<file path="src/rtl/shift_add_mul_sched.sv">
// Two-requester round-robin scheduler around a serial shift-and-add multiplier.
// Optional macro SHIFT_ADD_EARLY_TERM_EN stops iterating once the remaining multiplier bits are zero.
module shift_add_mul_sched #(
  parameter int m = 8,
  parameter int n = 8
) (
  input  logic             clk,
  input  logic             rst,
  input  logic             req0_valid,
  output logic             req0_ready,
  input  logic [m-1:0]     req0_a,
  input  logic [n-1:0]     req0_b,
  input  logic             req1_valid,
  output logic             req1_ready,
  input  logic [m-1:0]     req1_a,
  input  logic [n-1:0]     req1_b,
  output logic             resp_valid,
  input  logic             resp_ready,
  output logic             resp_id,
  output logic [m+n-1:0]   resp_data,
  output logic             busy
);

  localparam int w  = m + n;
  localparam int cw = $clog2(n + 1);

  typedef enum logic [1:0] {
    IDLE = 2'd0,
    RUN  = 2'd1,
    DONE = 2'd2
  } state_t;

  state_t          state_q, state_d;
  logic [w-1:0]    acc_q, acc_d;
  logic [w-1:0]    a_sh_q, a_sh_d;
  logic [n-1:0]    b_sh_q, b_sh_d;
  logic [cw-1:0]   count_q, count_d;
  logic            id_q, id_d;
  logic            last_grant_q, last_grant_d;

  logic            grant_s;
  logic            accept_s;
  logic [n-1:0]    b_next_s;
  logic            last_iter_s;

  // Arbitration, capture and iteration sequencing.
  always_comb begin
    state_d      = state_q;
    acc_d        = acc_q;
    a_sh_d       = a_sh_q;
    b_sh_d       = b_sh_q;
    count_d      = count_q;
    id_d         = id_q;
    last_grant_d = last_grant_q;

    // Contention goes to whoever was not served last.
    if (req0_valid && req1_valid) begin
      grant_s = ~last_grant_q;
    end else if (req1_valid) begin
      grant_s = 1'b1;
    end else begin
      grant_s = 1'b0;
    end

    accept_s = (state_q == IDLE) && (req0_valid || req1_valid) && !rst;
    b_next_s = b_sh_q >> 1;
`ifdef SHIFT_ADD_EARLY_TERM_EN
    last_iter_s = (count_q == cw'(n - 1)) || (b_next_s == '0);
`else
    last_iter_s = (count_q == cw'(n - 1));
`endif

    case (state_q)
      IDLE: begin
        if (accept_s) begin
          acc_d        = '0;
          a_sh_d       = grant_s ? w'(req1_a) : w'(req0_a);
          b_sh_d       = grant_s ? req1_b : req0_b;
          id_d         = grant_s;
          last_grant_d = grant_s;
          count_d      = '0;
          state_d      = RUN;
        end else begin
          state_d      = IDLE;
        end
      end
      RUN: begin
        if (b_sh_q[0]) begin
          acc_d = acc_q + a_sh_q;
        end else begin
          acc_d = acc_q;
        end
        a_sh_d  = a_sh_q << 1;
        b_sh_d  = b_next_s;
        count_d = count_q + cw'(1);
        if (last_iter_s) begin
          state_d = DONE;
        end else begin
          state_d = RUN;
        end
      end
      DONE: begin
        if (resp_ready) begin
          state_d = IDLE;
        end else begin
          state_d = DONE;
        end
      end
      default: begin
        state_d = IDLE;
      end
    endcase
  end

  // State and datapath registers.
  always_ff @(posedge clk) begin
    if (rst) begin
      state_q      <= IDLE;
      acc_q        <= '0;
      a_sh_q       <= '0;
      b_sh_q       <= '0;
      count_q      <= '0;
      id_q         <= 1'b0;
      last_grant_q <= 1'b1;
    end else begin
      state_q      <= state_d;
      acc_q        <= acc_d;
      a_sh_q       <= a_sh_d;
      b_sh_q       <= b_sh_d;
      count_q      <= count_d;
      id_q         <= id_d;
      last_grant_q <= last_grant_d;
    end
  end

  assign req0_ready = accept_s & ~grant_s;
  assign req1_ready = accept_s & grant_s;
  assign resp_valid = (state_q == DONE);
  assign resp_data  = resp_valid ? acc_q : '0;
  assign resp_id    = resp_valid ? id_q : 1'b0;
  assign busy       = (state_q != IDLE);

endmodule

</file>
<file path="config.mk">
export PLATFORM = ihp-sg13g2
export DESIGN_NAME = shift_add_mul_sched
export DESIGN_NICKNAME = d
export VERILOG_FILES = /design/src/rtl/shift_add_mul_sched.sv
export SDC_FILE = /design/constraint.sdc
export NUM_CORES = 1
export LEC_CHECK = 0
export ABC_CLOCK_PERIOD_IN_PS = 1900
export BUFFER_PORTS_ARGS = -buffer_cell sg13g2_buf_1
export CAP_MARGIN = 10
export CORE_UTILIZATION = 50
export CTS_BUF_LIST = sg13g2_buf_8
export CTS_CLUSTER_SIZE = 7
export DETAILED_ROUTE_END_ITERATION = 16
export GPL_TIMING_DRIVEN = 0
export PLACE_DENSITY = 0.72
export SLEW_MARGIN = 20
export SYNTH_ARGS = -nofsm -noshare
export SYNTH_HDL_FRONTEND = slang
export SYNTH_SLANG_ARGS = --single-unit
</file>
<file path="constraint.sdc">
create_clock -name clk -period 1.9 [get_ports clk]
set_input_delay 0 -clock clk [delete_from_list [all_inputs] [get_ports clk]]
set_output_delay 0 -clock clk [all_outputs]
set_load 0.02 [all_outputs]
</file>
<file path="ihp-sg13g2_excerpts/config.mk">
# From ihp-sg13g2/config.mk (excerpt)
# A value set with ?= is a default, which the design's own settings replace.
export DONT_USE_CELLS += \
sg13g2_lgcp_1 \
sg13g2_sighold \
sg13g2_slgcp_1 \
sg13g2_dfrbp_2
export IO_PLACER_V ?= Metal2
export IO_PLACER_H ?= Metal3
export CORE_MARGIN ?= 17.5
export PLACE_DENSITY ?= 0.65
export MIN_ROUTING_LAYER    ?= Metal2
export MAX_ROUTING_LAYER    ?= Metal5
</file>
<file path="ihp-sg13g2_excerpts/tech.lef">
# From ihp-sg13g2/lef/sg13g2_tech.lef (excerpt)
LAYER Metal1
  TYPE ROUTING ;
  DIRECTION HORIZONTAL ;
  PITCH 0.42 ;
  WIDTH 0.16 ;
END Metal1
LAYER Metal2
  TYPE ROUTING ;
  DIRECTION VERTICAL ;
  PITCH 0.48 ;
  WIDTH 0.20 ;
END Metal2
LAYER Metal3
  TYPE ROUTING ;
  DIRECTION HORIZONTAL ;
  PITCH 0.42 ;
  WIDTH 0.20 ;
END Metal3
LAYER Metal4
  TYPE ROUTING ;
  DIRECTION VERTICAL ;
  PITCH 0.48 ;
  WIDTH 0.20 ;
END Metal4
LAYER Metal5
  TYPE ROUTING ;
  DIRECTION HORIZONTAL ;
  PITCH 0.42 ;
  WIDTH 0.20 ;
END Metal5
# From ihp-sg13g2/lef/sg13g2_stdcell.lef (excerpt)
SITE CoreSite
  CLASS CORE ;
  SIZE 0.48 BY 3.78 ;
END CoreSite
</file>
<file path="ihp-sg13g2_excerpts/setRC.tcl">
# From ihp-sg13g2/setRC.tcl (excerpt)
# kohm/um and pF/um, for estimates until the routed wires are extracted.
set_layer_rc -layer Metal2 -resistance 2.53519E-03 -capacitance 1.69121E-04
set_layer_rc -layer Metal3 -resistance 1.54329E-03 -capacitance 1.82832E-04
set_layer_rc -layer Metal4 -resistance 6.31424E-04 -capacitance 1.66454E-04
set_layer_rc -layer Metal5 -resistance 6.84051E-04 -capacitance 8.57431E-05
set_wire_rc -signal -resistance 2.07259E-03 -capacitance 1.73072E-04
set_wire_rc -clock -resistance 2.48603E-03 -capacitance 1.44812E-04
</file>
<file path="ihp-sg13g2_excerpts/cells.lib">
/* Parts of the Liberty data used for synthesis and timing (excerpt, values as in the source).
   Cells: for some kinds of gate, the type with the most instances after synthesis (run 1). Some
   cells of the worst setup path after layout (run 1) are included. Some of that path's arcs have
   their delay table, in full. Where several tables fit an arc's edges, the slowest sets its delay;
   tables that set no delay on this path are left out. Further tables are examples, with their first
   few index points only. Everything else is left out. */
/* ihp-sg13g2/lib/sg13g2_stdcell_typ_1p20V_25C.lib */
library (sg13g2_stdcell_typ_1p20V_25C) {
  delay_model : table_lookup;
  capacitive_load_unit (1,pf);
  leakage_power_unit : "1pW";
  time_unit : "1ns";
  voltage_unit : "1V";
  nom_temperature : 25;
  nom_voltage : 1.2;
  operating_conditions (sg13g2_stdcell_typ_1p20V_25C) {
    process : 1;
    temperature : 25;
    voltage : 1.2;
  }
  lu_table_template (TIMING_DELAY_7x7ds1) {
    variable_1 : input_net_transition;
    variable_2 : total_output_net_capacitance;
  }
  power_lut_template (passive_POWER_7x1ds1) {
    variable_1 : input_transition_time;
  }
  cell (sg13g2_a21oi_1) {
    area : 9.072;
    cell_leakage_power : 114.477;
    pin (Y) {
      direction : "output";
      function : "!((A1*A2)+B1)";
      max_capacitance : 0.3;
    }
    pin (A1) {
      direction : "input";
      capacitance : 0.00301392;
      rise_capacitance : 0.00298592;
      fall_capacitance : 0.00304192;
    }
    pin (A2) {
      direction : "input";
      capacitance : 0.00304949;
      rise_capacitance : 0.00309582;
      fall_capacitance : 0.00300316;
    }
    pin (B1) {
      direction : "input";
      capacitance : 0.00287829;
      rise_capacitance : 0.0029488;
      fall_capacitance : 0.00280779;
    }
  }
  cell (sg13g2_a221oi_1) {
    area : 14.5152;
    pin (Y) {
      direction : "output";
      function : "!((A1*A2)+(B1*B2)+C1)";
      max_capacitance : 0.3;
      timing () {
        related_pin : "B1";
        timing_sense : negative_unate;
        timing_type : combinational;
        when : "(A1 * !A2 * B2 * !C1)";
        cell_fall (TIMING_DELAY_7x7ds1) {
          index_1 ("0.0186, 0.0966, 0.174, 0.3294, 0.6408, 1.263, 2.5074");
          index_2 ("0.001, 0.0234, 0.039, 0.0648, 0.108, 0.18, 0.3");
          values ( \
            "0.0456987, 0.140543, 0.204977, 0.311165, 0.488858, 0.783945, 1.27583", \
            "0.0772352, 0.182867, 0.247744, 0.354006, 0.531577, 0.826971, 1.31864", \
            "0.0973099, 0.22022, 0.288454, 0.39594, 0.573366, 0.868583, 1.36089", \
            "0.125271, 0.279726, 0.35872, 0.474954, 0.656384, 0.951571, 1.4426", \
            "0.164035, 0.369101, 0.468489, 0.607673, 0.810948, 1.11896, 1.61198", \
            "0.214233, 0.495308, 0.626451, 0.807252, 1.05676, 1.41303, 1.94152", \
            "0.276867, 0.662791, 0.844992, 1.08689, 1.41815, 1.86809, 2.49803" \
          );
        }
      }
    }
    pin (A1) {
      direction : "input";
      capacitance : 0.00296655;
      rise_capacitance : 0.00294125;
      fall_capacitance : 0.00299185;
    }
    pin (A2) {
      direction : "input";
      capacitance : 0.00300247;
      rise_capacitance : 0.00305076;
      fall_capacitance : 0.00295419;
    }
    pin (B1) {
      direction : "input";
      capacitance : 0.00292453;
      rise_capacitance : 0.00291621;
      fall_capacitance : 0.00293285;
    }
    pin (B2) {
      direction : "input";
      capacitance : 0.00302059;
      rise_capacitance : 0.00308525;
      fall_capacitance : 0.00295594;
    }
    pin (C1) {
      direction : "input";
      capacitance : 0.0028559;
      rise_capacitance : 0.00293337;
      fall_capacitance : 0.00277843;
    }
  }
  cell (sg13g2_buf_8) {
    area : 23.5872;
    pin (X) {
      direction : "output";
      function : "A";
      max_capacitance : 2.4;
      timing () {
        related_pin : "A";
        timing_sense : positive_unate;
        timing_type : combinational;
        cell_rise (TIMING_DELAY_7x7ds1) {
          index_1 ("0.0186, 0.0966, 0.174, 0.3294, 0.6408, 1.263, 2.5074");
          index_2 ("0.001, 0.1872, 0.312, 0.5184, 0.864, 1.44, 2.4");
          values ( \
            "0.0558704, 0.128711, 0.172578, 0.244419, 0.365035, 0.565099, 0.898737", \
            "0.0936785, 0.167695, 0.211413, 0.283443, 0.403843, 0.604508, 0.938082", \
            "0.118276, 0.194256, 0.23788, 0.309986, 0.430223, 0.630608, 0.964049", \
            "0.153844, 0.234287, 0.277558, 0.348997, 0.468887, 0.668695, 1.00243", \
            "0.202884, 0.292883, 0.335451, 0.406911, 0.526009, 0.725633, 1.05896", \
            "0.269509, 0.377137, 0.419155, 0.489546, 0.608051, 0.806617, 1.13888", \
            "0.359444, 0.487487, 0.536873, 0.606497, 0.725066, 0.923544, 1.25452" \
          );
        }
      }
    }
    pin (A) {
      direction : "input";
      capacitance : 0.00856578;
      rise_capacitance : 0.00870885;
      fall_capacitance : 0.00842272;
    }
  }
  cell (sg13g2_dfrbpq_1) {
    area : 48.9888;
    cell_leakage_power : 510.516;
    pin (Q) {
      direction : "output";
      function : "IQ";
      max_capacitance : 0.3;
    }
    pin (CLK) {
      direction : "input";
      capacitance : 0.00276968;
      rise_capacitance : 0.00296935;
      fall_capacitance : 0.00253673;
      internal_power () {
        rise_power (passive_POWER_7x1ds1) {
          index_1 ("0.0186, 0.0966");
          values ( \
            "0.0110468, 0.0106605" \
          );
        }
      }
    }
    pin (D) {
      direction : "input";
      capacitance : 0.00141962;
      rise_capacitance : 0.00140953;
      fall_capacitance : 0.00142972;
    }
    pin (RESET_B) {
      direction : "input";
      capacitance : 0.00508666;
      rise_capacitance : 0.00509659;
      fall_capacitance : 0.00507838;
    }
    ff (IQ,IQN) {
      clear : "RESET_B'";
      clocked_on : "CLK";
      next_state : "D";
    }
  }
  cell (sg13g2_nand2_1) {
    area : 7.2576;
    cell_leakage_power : 81.2456;
    pin (Y) {
      direction : "output";
      function : "!(A*B)";
      max_capacitance : 0.3;
    }
    pin (A) {
      direction : "input";
      capacitance : 0.00288593;
      rise_capacitance : 0.00292764;
      fall_capacitance : 0.00284422;
    }
    pin (B) {
      direction : "input";
      capacitance : 0.00297812;
      rise_capacitance : 0.00309603;
      fall_capacitance : 0.0028602;
    }
  }
  cell (sg13g2_nor2_1) {
    area : 7.2576;
    cell_leakage_power : 82.9235;
    pin (Y) {
      direction : "output";
      function : "!(A+B)";
      max_capacitance : 0.3;
    }
    pin (A) {
      direction : "input";
      capacitance : 0.00304068;
      rise_capacitance : 0.00301218;
      fall_capacitance : 0.00306918;
    }
    pin (B) {
      direction : "input";
      capacitance : 0.00291906;
      rise_capacitance : 0.00299277;
      fall_capacitance : 0.00284534;
    }
  }
  cell (sg13g2_nor3_1) {
    area : 9.072;
    pin (Y) {
      direction : "output";
      function : "!(A+B+C)";
      max_capacitance : 0.3;
      timing () {
        related_pin : "C";
        timing_sense : negative_unate;
        timing_type : combinational;
        cell_fall (TIMING_DELAY_7x7ds1) {
          index_1 ("0.0186, 0.0966, 0.174, 0.3294, 0.6408, 1.263, 2.5074");
          index_2 ("0.001, 0.0234, 0.039, 0.0648, 0.108, 0.18, 0.3");
          values ( \
            "0.0238641, 0.073307, 0.106512, 0.161756, 0.253213, 0.406276, 0.661392", \
            "0.0474234, 0.119443, 0.155677, 0.211543, 0.303687, 0.456569, 0.71159", \
            "0.0598103, 0.153787, 0.196343, 0.257812, 0.352501, 0.50582, 0.760773", \
            "0.0751983, 0.2049, 0.259877, 0.334762, 0.441658, 0.601925, 0.857949", \
            "0.0941247, 0.279164, 0.354322, 0.453758, 0.587643, 0.774778, 1.05012", \
            "0.113784, 0.379457, 0.488376, 0.625412, 0.808695, 1.04882, 1.38001", \
            "0.127289, 0.50184, 0.662337, 0.86494, 1.12072, 1.45502, 1.88945" \
          );
        }
      }
    }
    pin (A) {
      direction : "input";
      capacitance : 0.00301098;
      rise_capacitance : 0.00297013;
      fall_capacitance : 0.00305182;
    }
    pin (B) {
      direction : "input";
      capacitance : 0.00302226;
      rise_capacitance : 0.00301265;
      fall_capacitance : 0.00303188;
    }
    pin (C) {
      direction : "input";
      capacitance : 0.00289876;
      rise_capacitance : 0.00297618;
      fall_capacitance : 0.00282134;
    }
  }
  cell (sg13g2_o21ai_1) {
    area : 9.072;
    cell_leakage_power : 126.64;
    pin (Y) {
      direction : "output";
      function : "!((A1+A2)*B1)";
      max_capacitance : 0.3;
    }
    pin (A1) {
      direction : "input";
      capacitance : 0.00337155;
      rise_capacitance : 0.00346418;
      fall_capacitance : 0.00327892;
    }
    pin (A2) {
      direction : "input";
      capacitance : 0.0033406;
      rise_capacitance : 0.00352754;
      fall_capacitance : 0.00315366;
    }
    pin (B1) {
      direction : "input";
      capacitance : 0.00320963;
      rise_capacitance : 0.00329962;
      fall_capacitance : 0.00311964;
    }
  }
}
</file>
; Word level (Yosys, flattened, before mapping)
; Index checks and enable logic that the tools add are counted.
; Widths: inputs -> output; s select.
[totals]
wordCells = 48
inputBits = 37
output_inout_bits = 21
register_bits = 48
[op_classes]
addsub = 2
reduce_logical = 11
bitwise_logic = 4
eq_ne = 5
n_mux = 19
[op_table]
columns = op, n
row1 = $mux 16, 4
row2 = $pmux 16 s2, 2
row3 = $mux 8, 3
row4 = $add 16x16->16, 1
row5 = $pmux 8 s2, 1
row6 = $pmux 4 s2, 1
row7 = $pmux 2 s3, 1
row8 = $add 4x1->4 const B, 1
row9 = $eq 4x3->1 const B, 1
row10 = $mux 1, 4
row11 = $mux 2, 2
row12 = $mux 4, 1
row13 = $ne 2x2->1 const B, 2
row14 = $reduce_and 2->1, 2
row15 = $reduce_bool 2->1, 2
row16 = $logic_and 1x1->1, 3
row17 = $reduce_and 3->1, 1
row18 = $and 1x1->1, 2
row19 = $eq 2x1->1 const B, 1
row20 = $eq 2x2->1 const B, 1
row21 = $logic_not 2->1, 1
row22 = $not 1->1, 2
row23 = $logic_not 1->1, 1
row24 = $logic_or 1x1->1, 1

; Longest topological paths before layout
; Gate-level depths: netlist (run 1).
[depth]
depth_word = 5
ltp_mapped = 12
mapped_depth_nobuf = 10

; Worst setup path before layout (run 1)
; OpenSTA, ideal clock, no wires.
[synth_timing]
path_type = flip-flop to flip-flop
from = register a_sh_q[5]
to = register acc_q[14]
setup_ns = 0.121
arrival_ns = 1.509
n_path_buf = 2
t_required_ns = 1.779
setup_slack_ns = 0.270
synth_period_minus_slack_ns = 1.630
path_stages_with_launch = 13
path_cell_list = dfrbpq_1 buf_8 nor2_2 or4_2 a221oi_1 nor4_2 o21ai_1 buf_4 a21oi_2 a21o_1 a21oi_1 a221oi_1 or3_1
[synth_via]
elab_chain_cells = 3
[synth_rtl]
columns = item, line
row1 = "start, declared", 35  ; logic [w-1:0] a_sh_q, a_sh_d;
row2 = "start signal, assigned", 128  ; a_sh_q <= a_sh_d;
row3 = $add 16x16->16, 89  ; acc_d = acc_q + a_sh_q;
row4 = $mux 16, 88  ; if (b_sh_q[0]) begin
row5 = $pmux 16 s2, 73  ; case (state_q)
row6 = "end signal, assigned", 119  ; acc_q <= '0;
row7 = "end signal, assigned", 127  ; acc_q <= acc_d;
row8 = "end, declared", 34  ; logic [w-1:0] acc_q, acc_d;
; Every way passes these cells. The select of a mux whose other input is x is not followed.
; A chain may end at the register's enable or synchronous reset.

; Worst setup path in the final report (run 1)
[layout_timing]
from = register acc_q[4]
to = register acc_q[12]
[layout_via]
elab_chain_cells = 3
[layout_rtl]
columns = item, line
row1 = $add 16x16->16, 89
row2 = $mux 16, 88
row3 = $pmux 16 s2, 73
; Every way passes these cells. The select of a mux whose other input is x is not followed.

; Use of the excerpt's cells after synthesis (run 1)
[synth_cells_by_type]
columns = lib_cell, n, total_area_um2
row1 = dfrbpq_1, 48, 2351.5
row2 = a21oi_1, 48, 435.5
row3 = nand2_1, 45, 326.6
row4 = nor2_1, 38, 275.8
row5 = o21ai_1, 36, 326.6
row6 = nor3_1, 18, 163.3
row7 = a221oi_1, 11, 159.7
row8 = buf_8, 6, 141.5
row9 = other types (28), 200, 2038.9
row10 = total, 450, 6219.3

; Worst setup path after layout (run 1), arc by arc
; With extracted wires. A load is pins plus wire; the timer also models wire resistance, so a delay can differ from the table's value at that load.
[layout_launch]
path_type = flip-flop to flip-flop
launch_clk_at_ns = 0.1747
[layout_path_arcs]
columns = lib_cell, pins, edges, wire_delay_in_ns, input_slew_ns, fanout, output_load_pF, cell_delay_ns, t_out_ns
row1 = dfrbpq_1, CLK -> Q, rise -> rise, 0.0000, 0.0320, 1, 0.0097, 0.1880, 0.3627
row2 = buf_8, A -> X, rise -> rise, 0.0001, 0.0488, 2, 0.0247, 0.0798, 0.4425
row3 = buf_16, A -> X, rise -> rise, 0.0004, 0.0266, 8, 0.0360, 0.0666, 0.5096
row4 = o21ai_1, A2 -> Y, rise -> fall, 0.0005, 0.0229, 1, 0.0033, 0.0503, 0.5604
row5 = or4_2, D -> X, fall -> fall, 0.0000, 0.0390, 1, 0.0040, 0.2005, 0.7609
row6 = a221oi_1, B1 -> Y, fall -> rise, 0.0000, 0.0535, 2, 0.0119, 0.2060, 0.9669
row7 = nor4_2, D -> Y, rise -> fall, 0.0001, 0.2090, 5, 0.0246, 0.1177, 1.0847
row8 = o21ai_1, A2 -> Y, fall -> rise, 0.0003, 0.0831, 1, 0.0054, 0.1148, 1.1998
row9 = buf_4, A -> X, rise -> rise, 0.0000, 0.0949, 7, 0.0329, 0.1379, 1.3378
row10 = buf_1, A -> X, rise -> rise, 0.0004, 0.0500, 2, 0.0089, 0.0862, 1.4244
row11 = buf_1, A -> X, rise -> rise, 0.0001, 0.0454, 1, 0.0076, 0.0803, 1.5048
row12 = a221oi_1, B1 -> Y, rise -> fall, 0.0001, 0.0402, 1, 0.0065, 0.0786, 1.5835
row13 = nor3_2, C -> Y, fall -> rise, 0.0001, 0.1108, 2, 0.0087, 0.1086, 1.6922
row14 = nor3_1, C -> Y, rise -> fall, 0.0001, 0.1007, 1, 0.0056, 0.0630, 1.7553
row15 = o21ai_1, A2 -> Y, fall -> rise, 0.0001, 0.0633, 1, 0.0051, 0.1052, 1.8605
row16 = a21oi_1, A1 -> Y, rise -> fall, 0.0000, 0.1144, 1, 0.0026, 0.0809, 1.9415
[layout_capture]
arrival_ns = 1.9415
t_required_ns = 1.9466
setup_slack_ns = 0.0051

==> results of run 1 <==
sequential cells by signal, summed over array words and instances, names as in the netlist:
signal,flops
last_grant_q,1
count_q,4
state_q,2
acc_q,16
id_q,1
b_sh_q,8
a_sh_q,16
stage by stage:
step / utilization (%) / setup slack [ns] / area [µm²]
after floorplan: - / 0.2699 / 6561
after global placement: 57.38 / 0.03302 / 6975
after detailed placement: 59.23 / -0.1522 / 7200
after CTS: 61.38 / 0.007489 / 7461
after global routing: 62.52 / -0.1451 / 7599
final: 62.52 / 0.005139 / 7599
logic make-up after synthesis:
kind of cell | synth area share [%]
AND/OR/NAND/NOR | 28.07
AO/OA/AOI/OAI | 19.39
buffers and inverters | 8.490
flip-flops | 37.81
multiplexers | 3.793
XOR/XNOR | 2.334
other | 0.1167
final cells by class:
| cell class | count | area, µm² |
|---|---|---|
| tie cells | 48 | 348.4 |
| fillers | 674 | 4556 |
| flip-flops and latches | 48 | 2351 |
| multi-input cells | 339 | 3346 |
| repair buffers | 99 | 812.9 |
| plain buffers | 42 | 419.1 |
| clock buffers | 9 | 212.3 |
| inverters | 20 | 108.9 |
layout by cell type (no fill, tap or decap), types with 2 or more instances in the layout:
| master | Yosys | final |
|---|---|---|
| nand3_1 | 25 | 25 |
| and2_1 | 24 | 24 |
| or4_1 | 2 | 2 |
| xnor2_1 | 5 | 5 |
| buf_2 | 1 | 2 |
| nand3b_1 | 5 | 5 |
| and3_1 | 2 | 2 |
| nor2_1 | 38 | 38 |
| nor2_2 | 3 | 3 |
| nor3_1 | 18 | 17 |
| buf_16 | 0 | 2 |
| inv_1 | 20 | 20 |
| nor2b_1 | 3 | 3 |
| or2_1 | 3 | 3 |
| nand2b_1 | 8 | 8 |
| dfrbpq_1 | 48 | 48 |
| buf_4 | 2 | 2 |
| a21oi_1 | 48 | 47 |
| a221oi_1 | 11 | 11 |
| or3_1 | 3 | 3 |
| nand2_1 | 45 | 45 |
| o21ai_1 | 36 | 36 |
| nand4_1 | 7 | 7 |
| buf_8 | 6 | 16 |
| buf_1 | 33 | 128 |
| mux2_1 | 13 | 13 |
| a21o_1 | 9 | 9 |
| a22oi_1 | 13 | 13 |
| nor4_1 | 6 | 6 |
| tiehi | 1 | 48 |
| a21oi_2 | 2 | 3 |
| xor2_1 | 5 | 5 |
tightest hold or removal path: cells and delay by family:
| family | cells | cell delay, ns |
|---|---|---|
| buffers and inverters | 1 | 0.05 |
| and+or+nand+nor | 1 | 0.06 |
| AOI/OAI and AO/OA | 1 | 0.05 |
routing by layer:
layer   vias up  wire [µm]  GRT usage (%)
Metal5        -          0              0
Metal3      112       5963          13.56
Metal1     1885          -              -
Metal4        0        920         0.2582
Metal2     1575       7026          23.39
where the power goes:
part	internal, mW	switching, mW	total (mW)
clock network	0.348	0.258	0.606
logic	0.104	0.151	0.255
registers	1.41	0.0196	1.43
total	1.86	0.428	2.29
timing repair:
item                                    CTS  global route
pin swaps                                 5             3
setup buffers                             3             8
hold endpoints to repair                  0             0
endpoints found under the setup margin    5             5
gates resized for setup                   6             7
final timing paths:
kind                               from                      to  slack, ns  cells after the start
setup / recovery  acc_q[4]$_SDFFE_PP0P_  acc_q[12]$_SDFFE_PP0P_      0.005                     15
hold / removal               resp_ready   state_q[1]$_SDFF_PP0_       0.02                      3
setup reg to reg  acc_q[4]$_SDFFE_PP0P_  acc_q[12]$_SDFFE_PP0P_      0.005                     15
hold reg to reg       id_q$_SDFFE_PP0P_       id_q$_SDFFE_PP0P_       0.30                      2
==> metrics, run 1 <==
final period utilization 99.73%; average routed wire per standard cell between 20 and 25 µm; Post-Route Skew 0.004570 ns; top cell types by occurrence after synthesis 48 x a21oi_1, 48 x dfrbpq_1, 45 x nand2_1, 38 x nor2_1, 36 x o21ai_1; worst hold slack after final layout 0.02216 ns; number of CTS-inserted buffers 9; most used flip-flop cell after synthesis dfrbpq_1; Synth top area share 37.81%; count of mapped cells out of synthesis 450; root buffer cell buf_8; final setup violation count 0; remaining max-slew budget at the tightest pin about nine tenths; global-route wire length before repair approximately 22 mm; initial core utilization 51.17%; CP required 1.95 ns; top achievable clock speed 527.7 MHz; main area contributors after synthesis dfrbpq_1 38%, a21oi_1 7.0%, nand2_1 5.3%; cells along the critical path buf_8, buf_16, o21ai_1, or4_2, a221oi_1, nor4_2, o21ai_1, buf_4, buf_1, buf_1, a221oi_1, nor3_2, nor3_1, o21ai_1, a21oi_1; outcome complete, no violations; Top cell by count, worst path o21ai_1; summed instance area of the synthesized netlist 0.006220 mm²; Max Buffers Root-to-Sink 2; WP buf/inv 5; post-route ant nets 0; global-route usage over all layers between 8 and 9%; cell class contributing the biggest share of worst-path delay compound AO/OA/AOI/OAI gates; leakage power figure 318.7 nW; max-fanout violation count 0; sum of routed wire length over all layers 13.91 mm; mean number of vias per cell 5.904; I/O Pins 58; count of nets after finishing 644; Yosys warning count 1; signed area change from the synthesized netlist to the final layout 22.17%; Final Wtd Congestion 0.5259; global route total overflow 0; number of placed instances with taps included 585; slew at the pin closest to its max-slew limit 0.3003 ns; kind of path behind the tightest hold check primary input to register; DIE WIDTH 146.5 µm; Power Total 2.293 mW; minimum clock period after layout 1.895 ns; Synth Register Bits 48; number of global-route vias before repair 3623; source-to-sink clock delay at the later pin of the worst-skew pair 0.17 ns; via count of the routed design between 3000 and 4000; residual DRC count 0; filler-free cell count of the finished design 605; TritonCTS clock tree built; number of hold-repair buffers added at the cts stage 0; post-CTS clock slew at the launch and capture registers of the worst setup and hold paths about 0.030 ns; number of antenna violations at the first check in global routing 0; crit path max-delay cell type a221oi_1; sinks on the clock net between 40 and 50; number of detailed-route iterations in the first pass 4; # port buffers 57; worst ir drop on vdd 10410 µV; RSZ-0062 raised after global routing yes; number of well-tap cells placed 0; half-perimeter wire length of the detailed placement result 10.91 mm; worst path arrival time 1.94 ns; diodes inserted 0; Max-Cap Viols 0; setup TNS after final layout 0 ns; Iteration-0 DRC Markers 191; die span in y 146.5 µm; Max Fanout on Critical Path 8; mean instance size in the synthesized netlist 13.82 µm²; maximum number of pins on one net before global-route repair 9; final hold violation count 0; share of layout cells above drive strength 1 5.455%; DIE AREA 0.02147 mm²; biggest area consumer among synthesized cells dfrbpq_1; Slowest Stage Delay on Critical Path 0.21 ns; H-tree levels 3; sequential share of the synthesized area 37.81%; WS Path Type register to register; fin. max-slew vios 0; P per Cell Area 301.7 mW/mm²; site row count 29; endpoint class of the critical path register; Setup crit start kind register; post-synth cell types 36; Core Area approximately 0.012 mm²
Note: power is estimated with default switching activity, not from simulation.
==> run 2: changes to the inputs <==
ABC_CLOCK_PERIOD_IN_PS = unset   (was 1900)
CORE_MARGIN = 18   (was unset)
PLACE_DENSITY = 0.78   (was 0.72)
==> run 2 against run 1 <==
Compared with the run above:
- design area is 0.45% lower
- clock skew is 0.0022 ns lower
- sequential share of layout area is 0.36 points higher
- die area is 1.4% higher
- non-clock buffer count stayed put
- worst setup slack better by 0.060 ns
- global-route usage hardly changed
- critical path depth is 3 lower
- total power hardly changed
- first-iteration DRC count is 59% higher
- largest power group unchanged
==> metrics, run 2 (same netlist as run 1, synthesis figures left out) <==
kind of path behind the tightest hold check primary input to register; P per Cell Area 303.1 mW/mm² (+0.43%); # port buffers 57 (unchanged); Routed Metal2 length 7.422 mm (+5.6%); Setup crit start kind register; maximum number of pins on one net before global-route repair 9 (unchanged); most used routing layer Metal2; leakage power figure 319.0 nW (about the same); source-to-sink clock delay at the later pin of the worst-skew pair 0.17 ns (about the same); relative contribution of combinational cells to total power 11.1% (about the same); crit path max-delay cell type nor4_2; endpoint class of the critical path register; CP required 1.95 ns (about the same); Slowest Stage Delay on Critical Path 0.24 ns (+0.03 ns); worst path arrival time 1.89 ns (-0.05 ns); Max-Cap Viols 0 (unchanged); number of placed instances with taps included 585 (unchanged); diodes inserted 0 (unchanged); TritonCTS clock tree built; combined area of the multi-input logic cells 0.003380 mm² (+1.0%); initial core utilization 51.17% (unchanged); share of layout cells above drive strength 1 6.942% (+1.5 points); minimum clock period after layout 1.835 ns (-0.06030 ns); most common cell after layout, fill and taps aside buf_1; sinks on the clock net 48 (unchanged); WS Path Type register to register; amount of wire on Metal3 after detailed routing 5.906 mm (-0.96%); top achievable clock speed 545.1 MHz (+3.3%); cells along the critical path a22oi_1, or2_2, buf_8, a221oi_1, nor4_2, o21ai_1, buf_4, a22oi_1, nand4_1, a221oi_1, a21o_1, nand3_1; post-CTS clock slew at the launch and capture registers of the worst setup and hold paths 0.03 ns (about the same); registers with the most flip-flops a_sh_q: 16 flops, acc_q: 16 flops, b_sh_q: 8 flops; global-route usage over all layers 9.027% (+0.032 points); Max Fanout on Critical Path 7 (-1); via count of the routed design 3639 (+1.9%); remaining max-slew budget at the tightest pin 86.68% (-1.3 points); worst ir drop on vdd 6139 µV (-41%); Metal3 Use GR 12.91% (-0.64 points); number of global-route vias before repair 3532 (-2.5%); mean number of vias per cell 6.015 (+1.9%); GR Metal2 Demand/Resource 24.53% (+1.1 points); max-fanout violation count 0 (unchanged); worst hold slack after final layout 0.02317 ns (+0.001012 ns); number of detailed-route iterations in the first pass 5 (+1); sum of routed wire length over all layers 14.19 mm (+2.0%); Core Area 0.01215 mm² (unchanged); final hold violation count 0 (unchanged); H-tree levels 3 (unchanged); global-route wire length before repair 22.35 mm (+0.19%); root buffer cell buf_8; RSZ-0062 raised after global routing yes; DIE WIDTH 147.5 µm (+0.68%); signed area change from the synthesized netlist to the final layout 21.62%; Iteration-0 DRC Markers 303 (+59%); final period utilization 96.56% (-3.2 points); number of CTS-inserted buffers 9 (unchanged); clock network power share 26.3% (about the same); Metal4 track utilization from global routing 0.1281% (-0.13 points); half-perimeter wire length of the detailed placement result 11.09 mm (+1.6%); setup TNS after final layout 0 ns (unchanged); Max Buffers Root-to-Sink 2 (unchanged); number of well-tap cells placed 0 (unchanged); wire length on Metal4 864 µm (-6.1%); slew at the pin closest to its max-slew limit 0.3339 ns (+0.03354 ns); number of antenna violations at the first check in global routing 0 (unchanged); outcome complete, no violations; site row count 29 (unchanged); DIE AREA 0.02177 mm² (+1.4%); residual DRC count 0 (unchanged); final setup violation count 0 (unchanged); power dissipated by switching net loads 0.4283 mW (about the same); Final Wtd Congestion 0.5326 (+1.3%); average routed wire per standard cell 23.46 µm (+2.0%); fin. max-slew vios 0 (unchanged); post-route ant nets 0 (unchanged); Post-Route Skew 0.002355 ns (-0.002215 ns); switching share of power 18.68% (+0.019 points); count of nets after finishing 644 (unchanged); I/O Pins 58 (unchanged); global route total overflow 0 (unchanged); Sequential Power Share 62.6% (+0.2 points); number of hold-repair buffers added at the cts stage 0 (unchanged); Sequential Area 0.002368 mm² (+0.69%); most used cells in the layout excluding fill and tap cells 132 x buf_1, 48 x a21oi_1, 48 x tiehi, 45 x nand2_1, 39 x dfrbpq_1; Cell Int Power 1.864 mW (about the same); die span in y 147.5 µm (+0.68%); setup slack at placement -0.1347 ns (+0.01747 ns); number of filler instances in the final layout 668 (-0.89%); filler-free cell count of the finished design 605 (unchanged); post-layout worst setup margin 0.06544 ns (+0.06030 ns)
run 2: cell types whose count changed in the layout (fill, tap and decap cells not counted), moves of 3 or more:
cell	before	now
dfrbpq_1	48	39
buf_1	128	132
nor4_2	1	4
dfrbpq_2	0	9
nor4_1	6	3
run 2: what timing repair did:
action                     in CTS  in global routing
hold endpoints to repair        0                  0
resized for setup               4                 22
setup buffers                   3                 12
pin swaps                       6                 19
setup endpoints to repair       5                  4
run 2: area by class of cell:
cell class | instances | share of cell area, %
Buffer | 38 | 4.605
Clock buffer | 9 | 2.806
Tie cell | 48 | 4.605
Timing Repair Buffer | 103 | 10.55
Sequential cell | 48 | 31.30
Inverter | 20 | 1.439
Multi-Input combinational cell | 339 | 44.69
run 2: worst paths after layout:
| check | start | end | slack (ns) | cells past startpoint |
|---|---|---|---|---|
| max | acc_q[0]$_SDFFE_PP0P_ | acc_q[15]$_SDFFE_PP0P_ | 0.07 | 12 |
| min | resp_ready | state_q[1]$_SDFF_PP0_ | 0.02 | 3 |
| max reg2reg | acc_q[0]$_SDFFE_PP0P_ | acc_q[15]$_SDFFE_PP0P_ | 0.07 | 12 |
| min reg2reg | b_sh_q[4]$_SDFFE_PP0P_ | b_sh_q[4]$_SDFFE_PP0P_ | 0.31 | 2 |
run 2: metrics by stage:
step	utilization, %	cell area (µm²)	power (mW)
global placement	57.38	6975	1.662
global route	62.23	7564	2.376
floorplan	-	6561	1.600
CTS	61.26	7446	2.290
detailed placement	59.23	7200	1.688
finish	62.23	7564	2.292
run 2: layer usage:
metal,vias up,part of all wire [%]
Metal1,1878,-
Metal2,1607,52
Metal3,154,42
Metal4,0,6.1
Metal5,-,0
run 2: critical path: cells and delay by family (launching register included):
kind	cells	cell delay (ns)
flip-flops	1	0.21
AO/OA/AOI/OAI	6	0.77
AND/OR/NAND/NOR	4	0.55
buffers and inverters	2	0.19
run 2: power groups by stage:
stage,clock network [mW],logic (mW),registers (mW)
final,0.602,0.255,1.44
after global routing,0.654,0.284,1.44
after CTS,0.611,0.247,1.43
after floorplan,0,0.162,1.44
after global placement,0,0.221,1.44
after detailed placement,0,0.244,1.44
==> run 3: changes to the inputs <==
ABC_AREA = 1   (was unset)
PLACE_DENSITY = 0.8   (was 0.78)
clock period = 2.3 ns   (was 1.9 ns; I/O delays follow)
==> run 3 against run 2 <==
Compared with the run above:
- worst hold slack worse by 0.0097 ns
- critical endpoint is now acc_q[3]$_SDFFE_PP0P_
- clock skew grew 0.0015 ns
- core utilization grew 1.4 points
- via count shrank 17%
- maximum frequency shrank 5.4%
- combinational power decreased by 34%
- sequential cell count did not move
- die area is 12% lower
- non-clock buffer count shrank 50
- routed wire length decreased by 17%
- synthesized area fell by 16%
==> metrics, run 3 <==
most used flip-flop cell after synthesis dfrbpq_1; setup slack at placement 0.3960 ns (+0.5307 ns); most used cells in the layout excluding fill and tap cells 88 x buf_1, 66 x nand2_1, 48 x dfrbpq_1, 48 x tiehi, 45 x a21oi_1; endpoint class of the critical path register; Sequential Power Share 64.1% (+1.5 points); Cell Int Power 1.515 mW (-19%); setup TNS after final layout 0 ns (unchanged); mean number of vias per cell 5.759 (-4.3%); sinks on the clock net 48 (unchanged); sequential share of the synthesized area 44.81% (+7.0 points); count of mapped cells out of synthesis 391 (-13%); initial core utilization 52.49% (+1.3 points); Setup crit start kind register; number of global-route vias before repair 2923 (-17%); biggest area consumer among synthesized cells dfrbpq_1; cells along the critical path inv_1, nor2_1, inv_1, buf_1, nor2_1, buf_2, buf_1, and2_1, o21ai_1, a21oi_1; Post-Route Skew 0.003826 ns (+0.001471 ns); top layer used by detailed routing Metal5; cts repair resizes 0 (-4); number of filler instances in the final layout 555 (-17%); root buffer cell buf_8; mean instance size in the synthesized netlist 13.42 µm² (-2.9%); switching share of power 18.25% (-0.44 points); half-perimeter wire length of the detailed placement result 9.299 mm (-16%); source-to-sink clock delay at the later pin of the worst-skew pair 0.18 ns (about the same); top achievable clock speed 515.5 MHz (-5.4%); compound-gate portion of the synthesized area 19.38% (about the same); Synth top area share 44.81% (+7.0 points); worst ir drop on vdd 3786 µV (-38%); number of well-tap cells placed 0 (unchanged); XOR/XNOR share of the synthesized area 1.659% (-0.67 points); summed instance area of the synthesized netlist 0.005249 mm² (-16%); remaining max-slew budget at the tightest pin 85.22% (-1.5 points); slew at the pin closest to its max-slew limit 0.3706 ns (+0.03670 ns); count of nets after finishing 561 (-13%); post-CTS clock slew at the launch and capture registers of the worst setup and hold paths 0.03 ns (about the same); post-layout worst setup margin 0.3600 ns (+0.2945 ns); number of CTS-inserted buffers 9 (unchanged); registers with the most flip-flops a_sh_q: 16 flops, acc_q: 16 flops, b_sh_q: 8 flops; global route total overflow 0 (unchanged); worst hold slack after final layout 0.01346 ns (-0.009708 ns); signed area change from the synthesized netlist to the final layout 21.26%; Slowest Stage Delay on Critical Path 0.33 ns (+0.09 ns); wire length on Metal4 605 µm (-30%); Max Buffers Root-to-Sink 2 (unchanged); final hold violation count 0 (unchanged); most common cell after layout, fill and taps aside buf_1; Iteration-0 DRC Markers 244 (-19%); mux cell area share after synthesis 0% (-3.8 points); cell class contributing the biggest share of worst-path delay simple AND/OR/NAND/NOR gates; kind of path behind the tightest hold check primary input to register; Max Fanout on Critical Path 8 (+1); main area contributors after synthesis dfrbpq_1 45%, nand2_1 9.1%, a21oi_1 7.8%; TritonCTS clock tree built; # port buffers 56 (-1.8%); Final Wtd Congestion 0.5459 (+2.5%); final period utilization 84.35% (-12 points); top cell types by occurrence after synthesis 66 x nand2_1, 48 x dfrbpq_1, 45 x a21oi_1, 42 x inv_1, 35 x nor2_1; WS Path Type register to register; final setup violation count 0 (unchanged); number of detailed-route iterations in the first pass 4 (-1); clock network power share 26.8% (+0.5 points); Core Area 0.01000 mm² (-18%); largest family of logic cells by synthesized area simple AND/OR/NAND/NOR gates; CP required 2.35 ns (+0.40 ns); site row count 26 (-10%); die span in y 138.5 µm (-6.1%); minimum clock period after layout 1.940 ns (+0.1055 ns); via count of the routed design 3006 (-17%); fin. max-slew vios 0 (unchanged); RSZ-0062 raised after global routing no; I/O Pins 58 (unchanged); residual DRC count 0 (unchanged); H-tree levels 3 (unchanged); relative contribution of combinational cells to total power 9.0% (-2.1 points); number of antenna violations at the first check in global routing 0 (unchanged); leakage power figure 249.6 nW (-22%); DIE AREA 0.01917 mm² (-12%); Synth Register Bits 48 (unchanged); post-route ant nets 0 (unchanged); Routed Metal2 length 6.152 mm (-17%); post-synth cell types 22 (-39%); P per Cell Area 291.3 mW/mm² (-3.9%); sum of routed wire length over all layers 11.82 mm (-17%); power dissipated by switching net loads 0.3383 mW (-21%); leading cell type by number of instances after synthesis nand2_1; maximum number of pins on one net before global-route repair 9 (unchanged); global-route usage over all layers 8.671% (-0.36 points); crit path max-delay cell type nor2_1; outcome complete, no violations; Yosys warning count 1 (unchanged); WP buf/inv 5 (+3); max-fanout violation count 0 (unchanged); average routed wire per standard cell 22.65 µm (-3.5%); diodes inserted 0 (unchanged); Power Total 1.854 mW (-19%); share of synthesized cell area in and, or, nand and nor gates 27.42% (-0.65 points); share of layout cells above drive strength 1 4.981% (-2.0 points); global-route wire length before repair 18.68 mm (-16%); worst path arrival time 1.99 ns (+0.10 ns); amount of wire on Metal3 after detailed routing 5.048 mm (-15%); R2R Setup Slk 0.36 ns (+0.29 ns); Max-Cap Viols 0 (unchanged); DIE WIDTH 138.5 µm (-6.1%)
## run 3: cell count changes after synthesis, moves of 15 or more
| cell | change |
|---|---|
| and2_1 | -16 |
| buf_1 | -18 |
| inv_1 | +22 |
| nand2_1 | +21 |
| nor3_1 | -15 |
## run 3: cell families after synthesis
kind of cell | Yosys count
other | 1
buffers and inverters | 58
XOR/XNOR | 6
AND/OR/NAND/NOR | 174
flip-flops | 48
AO/OA/AOI/OAI | 104
## run 3: tightest hold or removal path: stages
cell and delay [ns]:
buf_1 0.05, nand2_1 0.04, a21oi_1 0.06
## run 3: worst paths after layout
kind | startpoint | to | depth (start not counted)
setup / recovery | state_q[0]$_SDFF_PP0_ | acc_q[3]$_SDFFE_PP0P_ | 10
hold / removal | req0_b[7] | b_sh_q[7]$_SDFFE_PP0P_ | 3
setup reg to reg | state_q[0]$_SDFF_PP0_ | acc_q[3]$_SDFFE_PP0P_ | 10
hold reg to reg | last_grant_q$_SDFFE_PP1P_ | last_grant_q$_SDFFE_PP1P_ | 2
## run 3: final cells by class
class,count,area [µm²],area share [%]
Multi-Input combinational cell,284,2544,39.97
Tie cell,48,348.4,5.473
Timing Repair Buffer,75,562.5,8.837
Inverter,42,228.6,3.592
Buffer,16,117.9,1.853
Clock buffer,9,212.3,3.335
Sequential cell,48,2351,36.94
## run 3: metrics by stage
step	util (%)	cell area, µm²	instances
after global placement	59.96	5997	494
final	63.64	6365	522
after CTS	63.64	6365	522
after floorplan	-	5590	438
after detailed placement	61.19	6120	511
after global routing	63.64	6365	522
## run 3: repair_timing
action / 4_1_cts / 5_1_grt
hold endpoints to repair: 2 / 0
hold buffers: 2 / 0
setup buffers: 0 / 0
## run 3: power groups by stage
stage	Sequential [mW]	Combinational [mW]	Clock [mW]
final	1.19	0.168	0.497
after global routing	1.19	0.186	0.537
after CTS	1.19	0.164	0.503
after detailed placement	1.20	0.161	0
after global placement	1.20	0.144	0
after floorplan	1.19	0.100	0
## run 3: per-layer routing
metal   vias up  GRT usage, %
Metal1     1541             -
Metal4        3        0.2425
Metal5        -             0
Metal3      117         13.32
Metal2     1345         22.26
